==> config.mk <==
export PLATFORM = asap7
export DESIGN_NAME = bus_arbiter
export DESIGN_NICKNAME = d
export VERILOG_FILES = /design/src/rtl/bus_pkg.sv /design/src/rtl/bus_rr_pick.sv /design/src/rtl/bus_arbiter.sv
export SDC_FILE = /design/constraint.sdc
export NUM_CORES = 1
export LEC_CHECK = 0
export ABC_AREA = 1
export BUFFER_PORTS_ARGS = -buffer_cell BUFx2_ASAP7_75t_R
export CAP_MARGIN = 20
export CORE_UTILIZATION = 53
export CORNER = BC
export DETAILED_ROUTE_END_ITERATION = 10
export PLACE_DENSITY = 0.83
export SYNTH_ARGS = -nofsm -noshare
export SYNTH_HDL_FRONTEND = slang
export SYNTH_HIERARCHICAL = 1
export SYNTH_MINIMUM_KEEP_SIZE = 0
export SYNTH_SLANG_ARGS = --single-unit
==> constraint.sdc <==
# times in ps, capacitances in fF
create_clock -name clk -period 260 [get_ports clk]
set_input_delay 26 -clock clk [delete_from_list [all_inputs] [get_ports clk]]
set_output_delay 26 -clock clk [all_outputs]
set_load 2 [all_outputs]
==> src/rtl/bus_pkg.sv <==
// Shared widths, FSM encoding and timeout fill value for the two-master bus arbiter.
package bus_pkg;

    localparam int ADDR_W = 16;
    localparam int DATA_W = 32;

    localparam logic [DATA_W-1:0] TIMEOUT_DATA = 32'hDEAD_BEEF;

    typedef enum logic [1:0] {
        ST_IDLE  = 2'd0,
        ST_ISSUE = 2'd1,
        ST_WAIT  = 2'd2,
        ST_RESP  = 2'd3
    } state_e;

endpackage

==> src/rtl/bus_rr_pick.sv <==
// Two-way round-robin choice: a sole requester wins, a tie goes to the master not granted last.
// Purely combinational; the caller decides whether any request is present.
module bus_rr_pick (
    input  logic [1:0] req,
    input  logic       last_grant,
    output logic       grant
);

    always_comb begin
        grant = 1'b0;
        case (req)
            2'b10:   grant = 1'b1;
            2'b11:   grant = ~last_grant;
            default: grant = 1'b0;
        endcase
    end

endmodule

==> src/rtl/bus_arbiter.sv <==
// Two-master to one-slave bus arbiter: IDLE -> ISSUE -> (WAIT) -> RESP, one transaction at a time.
// Optional read-wait timeout enabled by defining BUS_ARB_TIMEOUT_EN.
module bus_arbiter
    import bus_pkg::*;
#(
    parameter int TIMEOUT_CYCLES = 16
) (
    input  logic              clk,
    input  logic              rst,
    input  logic [ADDR_W-1:0] m0_addr,
    input  logic              m0_rd_en,
    input  logic              m0_wr_en,
    input  logic [DATA_W-1:0] m0_wr_data,
    output logic [DATA_W-1:0] m0_rd_data,
    output logic              m0_done,
    output logic              m0_err,
    input  logic [ADDR_W-1:0] m1_addr,
    input  logic              m1_rd_en,
    input  logic              m1_wr_en,
    input  logic [DATA_W-1:0] m1_wr_data,
    output logic [DATA_W-1:0] m1_rd_data,
    output logic              m1_done,
    output logic              m1_err,
    output logic [ADDR_W-1:0] s_addr,
    output logic              s_rd_en,
    output logic              s_wr_en,
    output logic [DATA_W-1:0] s_wr_data,
    input  logic [DATA_W-1:0] s_rd_data,
    input  logic              s_rd_valid
);

    state_e            state_q, state_d;
    logic              last_grant_q, last_grant_d;
    logic              op_wr_q, op_wr_d;
    logic [ADDR_W-1:0] s_addr_q, s_addr_d;
    logic [DATA_W-1:0] s_wr_data_q, s_wr_data_d;
    logic              s_rd_en_q, s_rd_en_d;
    logic              s_wr_en_q, s_wr_en_d;
    logic              m0_done_q, m0_done_d, m1_done_q, m1_done_d;
    logic [DATA_W-1:0] m0_rd_data_q, m0_rd_data_d, m1_rd_data_q, m1_rd_data_d;

    logic [1:0] req;
    logic       pick;
    logic       fin_done;
    logic       fin_err;
    logic       fin_load;
    logic [DATA_W-1:0] fin_data;

    assign req = {m1_rd_en | m1_wr_en, m0_rd_en | m0_wr_en};

    bus_rr_pick u_pick (
        .req        (req),
        .last_grant (last_grant_q),
        .grant      (pick)
    );

`ifdef BUS_ARB_TIMEOUT_EN
    localparam logic [7:0] TO_LAST = 8'(TIMEOUT_CYCLES - 1);
    logic [7:0] cnt_q, cnt_d;
    logic       m0_err_q, m0_err_d, m1_err_q, m1_err_d;
`endif

    always_comb begin
        state_d      = state_q;
        last_grant_d = last_grant_q;
        op_wr_d      = op_wr_q;
        s_addr_d     = s_addr_q;
        s_wr_data_d  = s_wr_data_q;
        s_rd_en_d    = 1'b0;
        s_wr_en_d    = 1'b0;
        fin_done     = 1'b0;
        fin_err      = 1'b0;
        fin_load     = 1'b0;
        fin_data     = s_rd_data;
`ifdef BUS_ARB_TIMEOUT_EN
        cnt_d        = cnt_q;
`endif
        case (state_q)
            ST_IDLE: begin
                if (|req) begin
                    // A write wins over a read when a master raises both.
                    last_grant_d = pick;
                    op_wr_d      = pick ? m1_wr_en : m0_wr_en;
                    s_addr_d     = pick ? m1_addr : m0_addr;
                    s_wr_data_d  = pick ? m1_wr_data : m0_wr_data;
                    s_wr_en_d    = op_wr_d;
                    s_rd_en_d    = ~op_wr_d;
                    state_d      = ST_ISSUE;
                end
            end
            ST_ISSUE: begin
                if (op_wr_q) begin
                    fin_done = 1'b1;
                    state_d  = ST_RESP;
                end else begin
`ifdef BUS_ARB_TIMEOUT_EN
                    cnt_d   = 8'd0;
`endif
                    state_d = ST_WAIT;
                end
            end
            ST_WAIT: begin
                if (s_rd_valid) begin
                    fin_done = 1'b1;
                    fin_load = 1'b1;
                    state_d  = ST_RESP;
                end
`ifdef BUS_ARB_TIMEOUT_EN
                else if (cnt_q == TO_LAST) begin
                    fin_err  = 1'b1;
                    fin_load = 1'b1;
                    fin_data = TIMEOUT_DATA;
                    state_d  = ST_RESP;
                end else begin
                    cnt_d = cnt_q + 8'd1;
                end
`endif
            end
            default: state_d = ST_IDLE;
        endcase
    end

    // Completion side effects all target the master recorded in last_grant_q.
    assign m0_done_d    = fin_done & ~last_grant_q;
    assign m1_done_d    = fin_done &  last_grant_q;
    assign m0_rd_data_d = (fin_load && !last_grant_q) ? fin_data : m0_rd_data_q;
    assign m1_rd_data_d = (fin_load &&  last_grant_q) ? fin_data : m1_rd_data_q;

    always_ff @(posedge clk) begin
        if (rst) begin
            state_q      <= ST_IDLE;
            last_grant_q <= 1'b1;
            op_wr_q      <= 1'b0;
            s_addr_q     <= '0;
            s_wr_data_q  <= '0;
            s_rd_en_q    <= 1'b0;
            s_wr_en_q    <= 1'b0;
            m0_done_q    <= 1'b0;
            m1_done_q    <= 1'b0;
            m0_rd_data_q <= '0;
            m1_rd_data_q <= '0;
        end else begin
            state_q      <= state_d;
            last_grant_q <= last_grant_d;
            op_wr_q      <= op_wr_d;
            s_addr_q     <= s_addr_d;
            s_wr_data_q  <= s_wr_data_d;
            s_rd_en_q    <= s_rd_en_d;
            s_wr_en_q    <= s_wr_en_d;
            m0_done_q    <= m0_done_d;
            m1_done_q    <= m1_done_d;
            m0_rd_data_q <= m0_rd_data_d;
            m1_rd_data_q <= m1_rd_data_d;
        end
    end

`ifdef BUS_ARB_TIMEOUT_EN
    assign m0_err_d = fin_err & ~last_grant_q;
    assign m1_err_d = fin_err &  last_grant_q;

    always_ff @(posedge clk) begin
        if (rst) begin
            cnt_q    <= 8'd0;
            m0_err_q <= 1'b0;
            m1_err_q <= 1'b0;
        end else begin
            cnt_q    <= cnt_d;
            m0_err_q <= m0_err_d;
            m1_err_q <= m1_err_d;
        end
    end

    assign m0_err = m0_err_q;
    assign m1_err = m1_err_q;
`else
    assign m0_err = fin_err;
    assign m1_err = fin_err;
`endif

    assign s_addr     = s_addr_q;
    assign s_wr_data  = s_wr_data_q;
    assign s_rd_en    = s_rd_en_q;
    assign s_wr_en    = s_wr_en_q;
    assign m0_done    = m0_done_q;
    assign m1_done    = m1_done_q;
    assign m0_rd_data = m0_rd_data_q;
    assign m1_rd_data = m1_rd_data_q;

endmodule

==> results of run 1 <==
cell families (layout without fill, tap and decap cells):
logic type | count (synthesis) | in the layout | synth area share, %
compound gates | 253 | 253 | 29.6
other cells | 1 | 2 | 0.0440
buf+inv | 236 | 651 | 14.0
simple gates | 211 | 211 | 21.2
flops | 120 | 120 | 35.2
flip-flops by register name, indices dropped and copies added, names as in the netlist:
| signal | flops |
|---|---|
| s_rd_en | 1 |
| op_wr_q | 1 |
| m1_done | 1 |
| m1_rd_data | 32 |
| state_q | 2 |
| s_wr_data | 32 |
| s_wr_en | 1 |
| last_grant_q | 1 |
| s_addr | 16 |
| m0_rd_data | 32 |
| m0_done | 1 |
worst max-delay path, delay by kind of cell, from the launching register on:
| family | cells | cell delay (ps) |
|---|---|---|
| flops | 1 | 55 |
| buf+inv | 2 | 41 |
| compound gates | 2 | 29 |
| simple gates | 1 | 18 |
power by group:
group	internal [uW]	switching, uW
clock	524	291
sequential	793	21.4
combinational	303	465
total	1620	777
per-stage QoR:
step | instance area [um^2] | instances | util (%) | hold slack (ps) | power, uW
after floorplan | 99.5 | 822 | - | 28.9 | 1380
after global placement | 116 | 1127 | 63.0 | 42.9 | 1500
after detailed placement | 116 | 1127 | 63.0 | 43.2 | 1500
after CTS | 134 | 1337 | 72.9 | 0.517 | 2400
after global routing | 134 | 1337 | 72.9 | 0.693 | 2460
final | 134 | 1337 | 72.9 | 1.17 | 2400
layer usage:
| layer | vias up | global-route usage, % | wire, um |
|---|---|---|---|
| M4 | 158 | 6.19 | 269 |
| M5 | 0 | 4.83 | 144 |
| M7 | - | 0 | 0 |
| M1 | 3296 | - | - |
| M3 | 471 | 24.2 | 1150 |
| M6 | 0 | 0 | 0 |
| M2 | 4128 | 21.6 | 737 |
layout by cell type, fill, tap and decap left out:
master	netlist	layout
AND2x2_ASAP7_75t_R	30	30
INVx3_ASAP7_75t_R	2	7
BUFx4_ASAP7_75t_R	0	1
BUFx3_ASAP7_75t_R	9	10
NOR2x2_ASAP7_75t_R	10	10
BUFx12_ASAP7_75t_R	0	5
INVx1_ASAP7_75t_R	165	164
DFFHQNx1_ASAP7_75t_R	120	120
BUFx6f_ASAP7_75t_R	11	5
NOR2x1_ASAP7_75t_R	29	29
OAI21x1_ASAP7_75t_R	134	134
NAND2x2_ASAP7_75t_R	31	31
BUFx4f_ASAP7_75t_R	5	1
AND3x1_ASAP7_75t_R	1	1
OA21x2_ASAP7_75t_R	1	1
BUFx10_ASAP7_75t_R	0	16
AOI21x1_ASAP7_75t_R	116	116
NAND2x1_ASAP7_75t_R	109	109
BUFx2_ASAP7_75t_R	31	431
NAND3x2_ASAP7_75t_R	1	1
AO21x1_ASAP7_75t_R	2	2
TIELOx1_ASAP7_75t_R	1	2
INVx2_ASAP7_75t_R	10	11
area by class of cell:
class / instances / share of cell area [%]
inverter: 177 / 5.92
tap: 100 / 2.17
clock inverter: 5 / 0.271
timing repair buffer: 443 / 24.4
sequential: 120 / 26.0
multi-input combinational: 464 / 37.5
tie: 2 / 0.0650
clock buffer: 26 / 3.62
worst paths after layout:
kind,slack (ps),end,cells after the start
max,39,m1_rd_data[7]$_SDFFE_PP0P_,5
max reg2reg,39,m1_rd_data[7]$_SDFFE_PP0P_,5
min reg2reg,43,s_addr[4]$_SDFFE_PP0P_,3
min,1,op_wr_q$_SDFFE_PP0P_,3
==> metrics.txt, run 1 <==
# TYPE chip_impl_metric gauge
chip_impl_metric{name="totalWireLength",unit="mm"} 2.30
chip_impl_metric{name="place_hpwl",unit="mm"} 1.52
chip_impl_metric{name="count_of_endpoints_failing_hold_in_the_final_timing_report",unit=""} 0
chip_impl_metric{name="floorplan.die.height",unit="um"} 15.7
chip_impl_info{name="crit_path_cell_trace",value="INVx2 -> NAND3x2 -> BUFx6f -> OAI21x1 -> AOI21x1"} 1
chip_impl_info{name="synth_most_common_cell",value="INVx1_ASAP7_75t_R"} 1
chip_impl_metric{name="die-area",unit="um^2"} 247
chip_impl_metric{name="final_layout_size_suffix_gt1_share",unit="%"} 45.3
chip_impl_metric{name="row_count",unit=""} 50
chip_impl_metric{name="final_max_slew_viol_count",unit=""} 0
chip_impl_metric{name="area_growth",unit="%"} 35.2
chip_impl_metric{name="drt-initial-drc-count",unit=""} 118
chip_impl_metric{name="netlist.area_leader.share",unit="%"} 35.2
chip_impl_metric{name="gp_congestion",unit=""} 0.552
chip_impl_metric{name="worstMarginPinSlew",unit="ps"} 205
chip_impl_metric{name="syn-mean-instance-area",unit="um^2"} 0.121
chip_impl_info{name="worst_setup_path_start_kind",value="flip-flop"} 1
chip_impl_metric{name="worst-endpoint-arrival",unit="ps"} 266
chip_impl_metric{name="leakagePower",unit="uW"} 0.0839
chip_impl_metric{name="core_region_area",unit="um^2"} 184
chip_impl_metric{name="fmax",unit="MHz"} 4530
chip_impl_info{name="post-synth-top-area-cell",value="DFFHQNx1_ASAP7_75t_R"} 1
chip_impl_metric{name="avgRoutedWirePerCell",unit="um"} 1.72
chip_impl_metric{name="power_density_relative_to_cell_area",unit="mW/mm^2"} 17800
chip_impl_metric{name="tritoncts_sink_count",unit=""} 120
chip_impl_metric{name="pre_cts_slack",unit="ps"} 60.0
chip_impl_metric{name="synth.yosys.warnings",unit=""} 33
chip_impl_metric{name="port_buffers",unit=""} 250
chip_impl_info{name="synth_ff_type",value="DFFHQNx1_ASAP7_75t_R"} 1
chip_impl_metric{name="peakVddDrop",unit="mV"} 6.02
chip_impl_metric{name="max_cap_violations",unit=""} 0
chip_impl_info{name="setup.worst_path.start",value="state_q[1]$_SDFFE_PP0P_"} 1
chip_impl_info{name="min-delay-path-class",value="primary input to flip-flop"} 1
chip_impl_metric{name="critical_path_peak_fanout",unit=""} 65
chip_impl_metric{name="die_w",unit="um"} 15.7
chip_impl_metric{name="slew-limit-headroom",unit="%"} 36.0
chip_impl_metric{name="setup_viol",unit=""} 0
chip_impl_metric{name="clock_tree.htree_level_count",unit=""} 4
chip_impl_metric{name="post_cts.repair.setup_buffers",unit=""} 0
chip_impl_metric{name="ctsResizeCount",unit=""} 0
chip_impl_metric{name="clk_path_buf_depth",unit=""} 2
chip_impl_metric{name="grt_start_max_net_pins",unit=""} 66
chip_impl_metric{name="clk_latency",unit="ps"} 60
chip_impl_metric{name="dr.pass1.iters",unit=""} 6
chip_impl_metric{name="final.min_clock_period",unit="ps"} 221
chip_impl_metric{name="clkSlewWorstSetupHoldPaths",unit="ps"} 11
chip_impl_metric{name="groute.usage.overall",unit="%"} 11.6
chip_impl_metric{name="grt_pass1_vias",unit=""} 8030
chip_impl_info{name="tritoncts",value="built"} 1
chip_impl_info{name="ys_top_cells_by_count",value="165 x INVx1_ASAP7_75t_R, 134 x OAI21x1_ASAP7_75t_R, 120 x DFFHQNx1_ASAP7_75t_R, 116 x AOI21x1_ASAP7_75t_R, 109 x NAND2x1_ASAP7_75t_R"} 1
chip_impl_metric{name="post_synth_inst_count",unit=""} 821
chip_impl_info{name="critical_setup_path_class",value="flip-flop to flip-flop"} 1
chip_impl_metric{name="worst_ep_required_time",unit="ps"} 305
chip_impl_metric{name="i_o_pin_cnt",unit=""} 253
chip_impl_metric{name="vias",unit=""} 8053
chip_impl_metric{name="synth_area",unit="um^2"} 99.5
chip_impl_metric{name="num_antenna_cells",unit=""} 0
chip_impl_info{name="hold_path.startpoint",value="rst"} 1
chip_impl_info{name="critical_path.slowest_cell",value="DFFHQNx1_ASAP7_75t_R"} 1
chip_impl_metric{name="grt_first_pass_wirelength",unit="mm"} 3.72
chip_impl_metric{name="ant_nets",unit=""} 0
chip_impl_metric{name="asyncSetResetFlopFracSynth",unit="%"} 0
chip_impl_metric{name="synth-seq-cells",unit=""} 120
chip_impl_info{name="outcome",value="finished clean"} 1
chip_impl_metric{name="setup_slack_after_layout",unit="ps"} 39.1
chip_impl_metric{name="cts_made_buffers",unit=""} 17
chip_impl_metric{name="final_net_count",unit=""} 1360
chip_impl_info{name="worstSetupEndpointType",value="flip-flop"} 1
chip_impl_info{name="rsz_0062_raised_after_global_routing",value="false"} 1
chip_impl_metric{name="cpPeakStageDelay",unit="ps"} 55
chip_impl_metric{name="multi_input_combinational_cell_area",unit="um^2"} 50.5
chip_impl_info{name="regToRegStartpoint",value="state_q[1]$_SDFFE_PP0P_"} 1
chip_impl_metric{name="per_cell_via_count_in_the_routed_design",unit=""} 6.02
chip_impl_metric{name="finClkSkew",unit="ps"} 2.97
chip_impl_metric{name="cts_hold_repair.buffers",unit=""} 179
chip_impl_metric{name="layout_worst_path_cycle_share",unit="%"} 85.0
chip_impl_info{name="main_area_contributors_after_synthesis",value="DFFHQNx1_ASAP7_75t_R 35%, OAI21x1_ASAP7_75t_R 16%, AOI21x1_ASAP7_75t_R 14%"} 1
chip_impl_metric{name="grt-ovfl-total",unit=""} 0
chip_impl_metric{name="fill_cell_instance_count_of_the_final_layout",unit=""} 854
chip_impl_metric{name="setup_tns",unit="ps"} 0
chip_impl_metric{name="synth.lib_cells_used.distinct",unit=""} 21
chip_impl_metric{name="remaining_drc_errors",unit=""} 0
chip_impl_metric{name="post_synthesis_sequential_area_ratio",unit="%"} 35.2
chip_impl_info{name="clk_root_buf",value="BUFx4_ASAP7_75t_R"} 1
chip_impl_metric{name="start_util",unit="%"} 53.9
chip_impl_metric{name="regArea",unit="um^2"} 35.0
Power figures use the tool's default switching activity.
==> run 2: changes to the inputs <==
- ABC_AREA: 1 -> 0
- CORE_UTILIZATION: 53 -> 45
- PLACE_DENSITY: 0.83 -> 0.78
- clock period: 260 -> 180 ps (I/O delays scaled with it)
==> metrics.txt, run 2 <==
# TYPE chip_impl_metric gauge
chip_impl_metric{name="slew-limit-headroom",unit="%"} 66.6
chip_impl_info{name="outcome",value="finished clean"} 1
chip_impl_metric{name="asyncSetResetFlopFracSynth",unit="%"} 0
chip_impl_info{name="synth_ff_type",value="DFFHQNx1_ASAP7_75t_R"} 1
chip_impl_info{name="worstSetupEndpointType",value="flip-flop"} 1
chip_impl_metric{name="count_of_endpoints_failing_hold_in_the_final_timing_report",unit=""} 0
chip_impl_metric{name="dr.pass1.iters",unit=""} 4
chip_impl_metric{name="reg2reg_depth",unit=""} 7
chip_impl_metric{name="final_net_count",unit=""} 1145
chip_impl_metric{name="finClkSkew",unit="ps"} 2.60
chip_impl_metric{name="postLayoutCellArea",unit="um^2"} 115
chip_impl_metric{name="clk_path_buf_depth",unit=""} 2
chip_impl_metric{name="grt_start_max_net_pins",unit=""} 66
chip_impl_info{name="worst_setup_path_start_kind",value="flip-flop"} 1
chip_impl_info{name="ys_top_cells_by_count",value="122 x INVx1_ASAP7_75t_R, 120 x DFFHQNx1_ASAP7_75t_R, 115 x OA211x2_ASAP7_75t_R, 98 x AO21x1_ASAP7_75t_R, 65 x OR4x1_ASAP7_75t_R"} 1
chip_impl_info{name="rsz_0062_raised_after_global_routing",value="true"} 1
chip_impl_info{name="main_area_contributors_after_synthesis",value="DFFHQNx1_ASAP7_75t_R 43%, OA211x2_ASAP7_75t_R 16%, AO21x1_ASAP7_75t_R 11%"} 1
chip_impl_info{name="synth_most_common_cell",value="INVx1_ASAP7_75t_R"} 1
chip_impl_metric{name="worstMarginPinSlew",unit="ps"} 107
chip_impl_info{name="post-synth-top-area-cell",value="DFFHQNx1_ASAP7_75t_R"} 1
chip_impl_metric{name="worst-endpoint-arrival",unit="ps"} 235
chip_impl_metric{name="wl_m2",unit="um"} 793
chip_impl_metric{name="clock_tree.htree_level_count",unit=""} 4
chip_impl_metric{name="area_growth",unit="%"} 40.9
chip_impl_metric{name="totalWireLength",unit="mm"} 2.25
chip_impl_metric{name="route.m4.wl",unit="um"} 335
chip_impl_metric{name="peakVddDrop",unit="mV"} 9.18
chip_impl_metric{name="netlist.area_leader.share",unit="%"} 43.0
chip_impl_metric{name="final_layout_size_suffix_gt1_share",unit="%"} 59.5
chip_impl_metric{name="die-area",unit="um^2"} 239
chip_impl_metric{name="floorplan.die.height",unit="um"} 15.5
chip_impl_metric{name="clkSlewWorstSetupHoldPaths",unit="ps"} 11
chip_impl_metric{name="synth.lib_cells_used.distinct",unit=""} 24
chip_impl_metric{name="critical_path_peak_fanout",unit=""} 29
chip_impl_metric{name="post_dp_cell_area",unit="um^2"} 99.5
chip_impl_metric{name="gp_congestion",unit=""} 0.555
chip_impl_metric{name="fin_hold_ws",unit="ps"} 1.96
chip_impl_metric{name="synth_area",unit="um^2"} 81.4
chip_impl_info{name="min-delay-path-class",value="primary input to flip-flop"} 1
chip_impl_info{name="tritoncts",value="built"} 1
chip_impl_metric{name="tritoncts_sink_count",unit=""} 120
chip_impl_metric{name="clk_latency",unit="ps"} 60
chip_impl_metric{name="multi_input_combinational_cell_area",unit="um^2"} 35.1
chip_impl_metric{name="fill_cell_instance_count_of_the_final_layout",unit=""} 890
chip_impl_metric{name="i_o_pin_cnt",unit=""} 253
chip_impl_metric{name="num_antenna_cells",unit=""} 0
chip_impl_metric{name="place_hpwl",unit="mm"} 1.46
chip_impl_metric{name="regArea",unit="um^2"} 35.0
chip_impl_metric{name="power_density_relative_to_cell_area",unit="mW/mm^2"} 34300
chip_impl_metric{name="synth.yosys.warnings",unit=""} 33
chip_impl_metric{name="syn-mean-instance-area",unit="um^2"} 0.124
chip_impl_metric{name="final_max_slew_viol_count",unit=""} 0
chip_impl_metric{name="groute.usage.overall",unit="%"} 11.0
chip_impl_metric{name="grt_pass1_vias",unit=""} 7047
chip_impl_metric{name="drt-initial-drc-count",unit=""} 244
chip_impl_metric{name="per_cell_via_count_in_the_routed_design",unit=""} 6.87
chip_impl_metric{name="core_region_area",unit="um^2"} 177
chip_impl_metric{name="hold_path_depth",unit=""} 4
chip_impl_metric{name="ant_nets",unit=""} 0
chip_impl_metric{name="start_util",unit="%"} 46.0
chip_impl_metric{name="grt_first_pass_wirelength",unit="mm"} 3.44
chip_impl_metric{name="post_cts.repair.setup_buffers",unit=""} 0
chip_impl_metric{name="grt-ovfl-total",unit=""} 0
chip_impl_metric{name="synth-seq-cells",unit=""} 120
chip_impl_metric{name="port_buffers",unit=""} 250
chip_impl_metric{name="dr_wl_m3",unit="mm"} 1.01
chip_impl_metric{name="die_w",unit="um"} 15.5
chip_impl_metric{name="post_synthesis_sequential_area_ratio",unit="%"} 43.0
chip_impl_info{name="most-common-layout-cells",value="378 x BUFx2_ASAP7_75t_R, 120 x INVx1_ASAP7_75t_R, 119 x DFFHQNx1_ASAP7_75t_R"} 1
chip_impl_metric{name="fmax",unit="MHz"} 5590
chip_impl_metric{name="vias",unit=""} 7686
chip_impl_metric{name="post_synth_inst_count",unit=""} 658
chip_impl_metric{name="remaining_drc_errors",unit=""} 0
chip_impl_metric{name="worst_ep_required_time",unit="ps"} 236
chip_impl_metric{name="max_cap_violations",unit=""} 0
chip_impl_info{name="clk_root_buf",value="BUFx4_ASAP7_75t_R"} 1
chip_impl_metric{name="final.min_clock_period",unit="ps"} 179
chip_impl_metric{name="setup_viol",unit=""} 0
chip_impl_info{name="layout.cells.most_common",value="BUFx2_ASAP7_75t_R"} 1
chip_impl_metric{name="layout_worst_path_cycle_share",unit="%"} 99.3
chip_impl_metric{name="avgRoutedWirePerCell",unit="um"} 2.01
chip_impl_metric{name="row_count",unit=""} 49
chip_impl_metric{name="cts_made_buffers",unit=""} 17
chip_impl_info{name="critical_setup_path_class",value="flip-flop to flip-flop"} 1
chip_impl_metric{name="leakagePower",unit="uW"} 0.0734
## run 2: cell types whose count changed after synthesis, sizes merged, moves of 21 or more
cell / before / now
AND2: 30 / 51
AO21: 2 / 98
AOI21: 116 / 3
INV: 177 / 124
NAND2: 140 / 2
NOR2: 39 / 1
OA211: 0 / 115
OAI21: 134 / 1
OR4: 0 / 65
## run 2: stage by stage
| step | power [uW] | util, % | TNS (ps) | instances | setup slack (ps) |
|---|---|---|---|---|---|
| 2_1_floorplan | 2310 | - | -46.6 | 659 | -4.18 |
| 4_1_cts | 3920 | 63.9 | 0 | 1102 | 2.55 |
| 3_3_place_gp | 2570 | 56.1 | -6.31 | 962 | -0.826 |
| 5_1_grt | 4040 | 64.7 | -13.9 | 1119 | -2.21 |
| 6_report | 3940 | 64.7 | 0 | 1119 | 1.19 |
| 3_5_place_dp | 2580 | 56.1 | -1.42 | 962 | -0.469 |
## run 2: layer usage
metal  vias to the layer above  part of all wire (%)  global-route usage (%)
M1                        2967                     -                       -
M2                        3905                    35                    23.9
M3                         675                    45                    19.6
M4                         139                    15                    6.77
M5                           0                   4.9                    4.12
M6                           0                     0                       0
M7                           -                     0                       0
## run 2: repair_timing
item | in CTS | in global routing
hold endpoints to repair | 116 | 13
hold buffers | 110 | 16
setup endpoints to repair | 0 | 28
gates resized for setup | 0 | 7
## run 2: kinds of logic (layout without fill, tap and decap cells)
family,count (synthesis),in the layout,share of synthesized area (%)
AO/OA/AOI/OAI,218,218,27.8
XOR/XNOR,1,1,0.197
buffers and inverters,191,553,13.8
flip-flops,120,120,43.0
other,1,2,0.0537
AND/OR/NAND/NOR,127,127,15.2
## run 2: worst max-delay path, stage by stage, from the launching register on
cell	delay [ps]
DFFHQNx2_ASAP7_75t_R	50
INVx6_ASAP7_75t_R	7
AOI21x1_ASAP7_75t_R	20
INVx2_ASAP7_75t_R	13
BUFx6f_ASAP7_75t_R	20
AO21x1_ASAP7_75t_R	22
BUFx2_ASAP7_75t_R	13
OA211x2_ASAP7_75t_R	21
## run 2: final cells by class
class / count / area share, %
sequential: 120 / 30.5
tap: 98 / 2.49
inverter: 124 / 4.83
clock buffer: 27 / 4.82
multi-input combinational: 346 / 30.6
tie: 2 / 0.0763
timing repair buffer: 399 / 26.5
clock inverter: 3 / 0.191
## run 2: worst paths after layout
kind,start,end,slack [ps]
setup / recovery,last_grant_q$_SDFFE_PP1P_,s_addr[11]$_SDFFE_PP0P_,1
hold / removal,m1_wr_data[7],s_wr_data[7]$_SDFFE_PP0P_,2
setup reg to reg,last_grant_q$_SDFFE_PP1P_,s_addr[11]$_SDFFE_PP0P_,1
hold reg to reg,m1_rd_data[18]$_SDFFE_PP0P_,m1_rd_data[18]$_SDFFE_PP0P_,52
## run 2: where the power goes
part | leakage (uW) | switching [uW] | internal [uW]
Sequential | 0.0195 | 49.8 | 1280
Clock | 0.00539 | 423 | 857
Combinational | 0.0485 | 652 | 675
==> run 3: changes to the inputs <==
- REMOVE_ABC_BUFFERS: default -> 1
==> metrics.txt, run 3 (synthesis results as in run 2) <==
# TYPE chip_impl_metric gauge
chip_impl_metric{name="critical_path_peak_fanout",unit=""} 42
chip_impl_metric{name="per_cell_via_count_in_the_routed_design",unit=""} 6.87
chip_impl_info{name="regToRegEndpoint",value="s_wr_data[24]$_SDFFE_PP0P_"} 1
chip_impl_metric{name="vias",unit=""} 7843
chip_impl_metric{name="reg2reg_depth",unit=""} 6
chip_impl_metric{name="finClkSkew",unit="ps"} 2.74
chip_impl_metric{name="core_region_area",unit="um^2"} 177
chip_impl_info{name="holdPathEnd",value="s_wr_data[19]$_SDFFE_PP0P_"} 1
chip_impl_info{name="clk_root_buf",value="BUFx4_ASAP7_75t_R"} 1
chip_impl_metric{name="final.min_clock_period",unit="ps"} 177
chip_impl_metric{name="postLayoutCoreUtil",unit="%"} 66.3
chip_impl_metric{name="worstMarginPinSlew",unit="ps"} 89.5
chip_impl_metric{name="tritoncts_sink_count",unit=""} 120
chip_impl_metric{name="grt_pass1_vias",unit=""} 7156
chip_impl_metric{name="fin_hold_ws",unit="ps"} 2.40
chip_impl_info{name="critical_setup_path_class",value="flip-flop to flip-flop"} 1
chip_impl_metric{name="remaining_drc_errors",unit=""} 0
chip_impl_metric{name="num_antenna_cells",unit=""} 0
chip_impl_metric{name="post_dp_cell_area",unit="um^2"} 100
chip_impl_metric{name="place_hpwl",unit="mm"} 1.44
chip_impl_metric{name="count_of_endpoints_failing_hold_in_the_final_timing_report",unit=""} 0
chip_impl_metric{name="avgRoutedWirePerCell",unit="um"} 1.99
chip_impl_metric{name="grt_first_pass_wirelength",unit="mm"} 3.50
chip_impl_metric{name="ant_nets",unit=""} 0
chip_impl_info{name="grt_busiest_layer",value="M2"} 1
chip_impl_info{name="tritoncts",value="built"} 1
chip_impl_metric{name="worst-endpoint-arrival",unit="ps"} 234
chip_impl_metric{name="final_max_slew_viol_count",unit=""} 0
chip_impl_metric{name="global_route.usage.m3",unit="%"} 19.9
chip_impl_metric{name="power_density_relative_to_cell_area",unit="mW/mm^2"} 34200
chip_impl_metric{name="setup_tns",unit="ps"} 0
chip_impl_metric{name="cts_made_buffers",unit=""} 17
chip_impl_metric{name="rrSetupSlack",unit="ps"} 3
chip_impl_metric{name="area_growth",unit="%"} 44.2
chip_impl_metric{name="groute.usage.overall",unit="%"} 11.1
chip_impl_metric{name="clk_path_buf_depth",unit=""} 2
chip_impl_metric{name="die_w",unit="um"} 15.5
chip_impl_metric{name="port_buffers",unit=""} 250
chip_impl_metric{name="max_cap_violations",unit=""} 0
chip_impl_info{name="rsz_0062_raised_after_global_routing",value="false"} 1
chip_impl_info{name="hold_path.startpoint",value="m1_wr_data[19]"} 1
chip_impl_metric{name="clkSlewWorstSetupHoldPaths",unit="ps"} 11
chip_impl_metric{name="final_net_count",unit=""} 1167
chip_impl_metric{name="start_util",unit="%"} 46.0
chip_impl_metric{name="layout_worst_path_cycle_share",unit="%"} 98.1
chip_impl_metric{name="die-area",unit="um^2"} 239
chip_impl_metric{name="worst_ep_required_time",unit="ps"} 237
chip_impl_metric{name="leakagePower",unit="uW"} 0.0760
chip_impl_info{name="worst_setup_path_start_kind",value="flip-flop"} 1
chip_impl_info{name="min-delay-path-class",value="primary input to flip-flop"} 1
chip_impl_metric{name="grt_start_max_net_pins",unit=""} 57
chip_impl_metric{name="totalWireLength",unit="mm"} 2.28
chip_impl_metric{name="hold_path_depth",unit=""} 4
chip_impl_metric{name="clock_tree.htree_level_count",unit=""} 4
chip_impl_metric{name="grt_m4_usage",unit="%"} 7.11
chip_impl_info{name="regToRegStartpoint",value="last_grant_q$_SDFFE_PP1P_"} 1
chip_impl_info{name="most-common-layout-cells",value="392 x BUFx2_ASAP7_75t_R, 121 x INVx1_ASAP7_75t_R, 120 x DFFHQNx1_ASAP7_75t_R"} 1
chip_impl_metric{name="peakVddDrop",unit="mV"} 11.4
chip_impl_metric{name="row_count",unit=""} 49
chip_impl_metric{name="final_layout_size_suffix_gt1_share",unit="%"} 60.2
chip_impl_metric{name="i_o_pin_cnt",unit=""} 253
chip_impl_metric{name="setup_viol",unit=""} 0
chip_impl_info{name="worstSetupEndpointType",value="flip-flop"} 1
chip_impl_info{name="layout.cells.most_common",value="BUFx2_ASAP7_75t_R"} 1
chip_impl_metric{name="grt-ovfl-total",unit=""} 0
chip_impl_metric{name="dr.pass1.iters",unit=""} 4
chip_impl_metric{name="fmax",unit="MHz"} 5660
chip_impl_metric{name="gp_congestion",unit=""} 0.576
chip_impl_metric{name="drt-initial-drc-count",unit=""} 190
chip_impl_metric{name="globalRoutem2Util",unit="%"} 24.4
chip_impl_metric{name="clk_latency",unit="ps"} 60
chip_impl_metric{name="postLayoutCellArea",unit="um^2"} 117
chip_impl_metric{name="slew-limit-headroom",unit="%"} 72.0
chip_impl_info{name="outcome",value="finished clean"} 1
chip_impl_metric{name="floorplan.die.height",unit="um"} 15.5
-- run 3: cell types whose count changed in the layout (fill, tap and decap cells not counted), moves of 2 or more --
cell / change
AND2x4_ASAP7_75t_R: +4
BUFx3_ASAP7_75t_R: +8
BUFx6f_ASAP7_75t_R: +2
BUFx12_ASAP7_75t_R: +4
BUFx2_ASAP7_75t_R: +14
BUFx4f_ASAP7_75t_R: -4
AND2x2_ASAP7_75t_R: -4
-- run 3: layer usage --
layer  wire length (um)  vias up
M1                    -     3012
M2                  816     3992
M3                 1000      726
M4                  371      113
M5                   87        0
M6                    0        0
M7                    0        -
-- run 3: power breakdown --
part           internal [uW]  switching [uW]  total, uW
Clock                    909             420       1330
Combinational            699             665       1360
Sequential              1280            47.9       1330
-- run 3: stage by stage --
step	setup slack [ps]	power, uW	std cells
after detailed placement	3.53	2600	969
after global routing	0.582	4120	1142
after floorplan	-290	2200	592
after global placement	6.25	2600	969
after CTS	3.68	3990	1127
final	3.43	4020	1142
-- run 3: area by class of cell --
type | instances | area [um^2]
Multi-Input combinational cell | 346 | 35.4
Inverter | 124 | 5.47
Timing Repair Buffer | 421 | 32.6
Tie cell | 2 | 0.0875
Clock inverter | 2 | 0.146
Fill cell | 813 | 59.8
Sequential cell | 120 | 35.0
Tap cell | 98 | 2.86
Clock buffer | 29 | 5.86
-- run 3: worst max-delay path by stage --
stage                                          from                    endpoint  slack (ps)  cells after the start
after global placement                     m1_wr_en   s_wr_data[0]$_SDFFE_PP0P_           6                      8
after floorplan           last_grant_q$_SDFFE_PP1P_        op_wr_q$_SDFFE_PP0P_        -290                      5
after CTS                 last_grant_q$_SDFFE_PP1P_  s_wr_data[22]$_SDFFE_PP0P_           4                      7
after detailed placement                   m1_wr_en  s_wr_data[30]$_SDFFE_PP0P_           4                      8
after global routing      last_grant_q$_SDFFE_PP1P_   s_wr_data[1]$_SDFFE_PP0P_         0.6                      8
final                     last_grant_q$_SDFFE_PP1P_  s_wr_data[24]$_SDFFE_PP0P_           3                      6
-- run 3: critical path, cell delays in order, from the launching register on --
cell	delay, ps
DFFHQNx1_ASAP7_75t_R	41
INVx2_ASAP7_75t_R	11
AOI21x1_ASAP7_75t_R	15
INVx1_ASAP7_75t_R	15
BUFx10_ASAP7_75t_R	23
AO21x1_ASAP7_75t_R	27
OA211x2_ASAP7_75t_R	22
-- run 3: repair_timing --
action                                 CTS  global route
setup endpoints to repair                0            30
endpoints found under the hold margin  116            12
hold buffers                           127            12
setup buffers                            0             2
gates resized for setup                  0             6
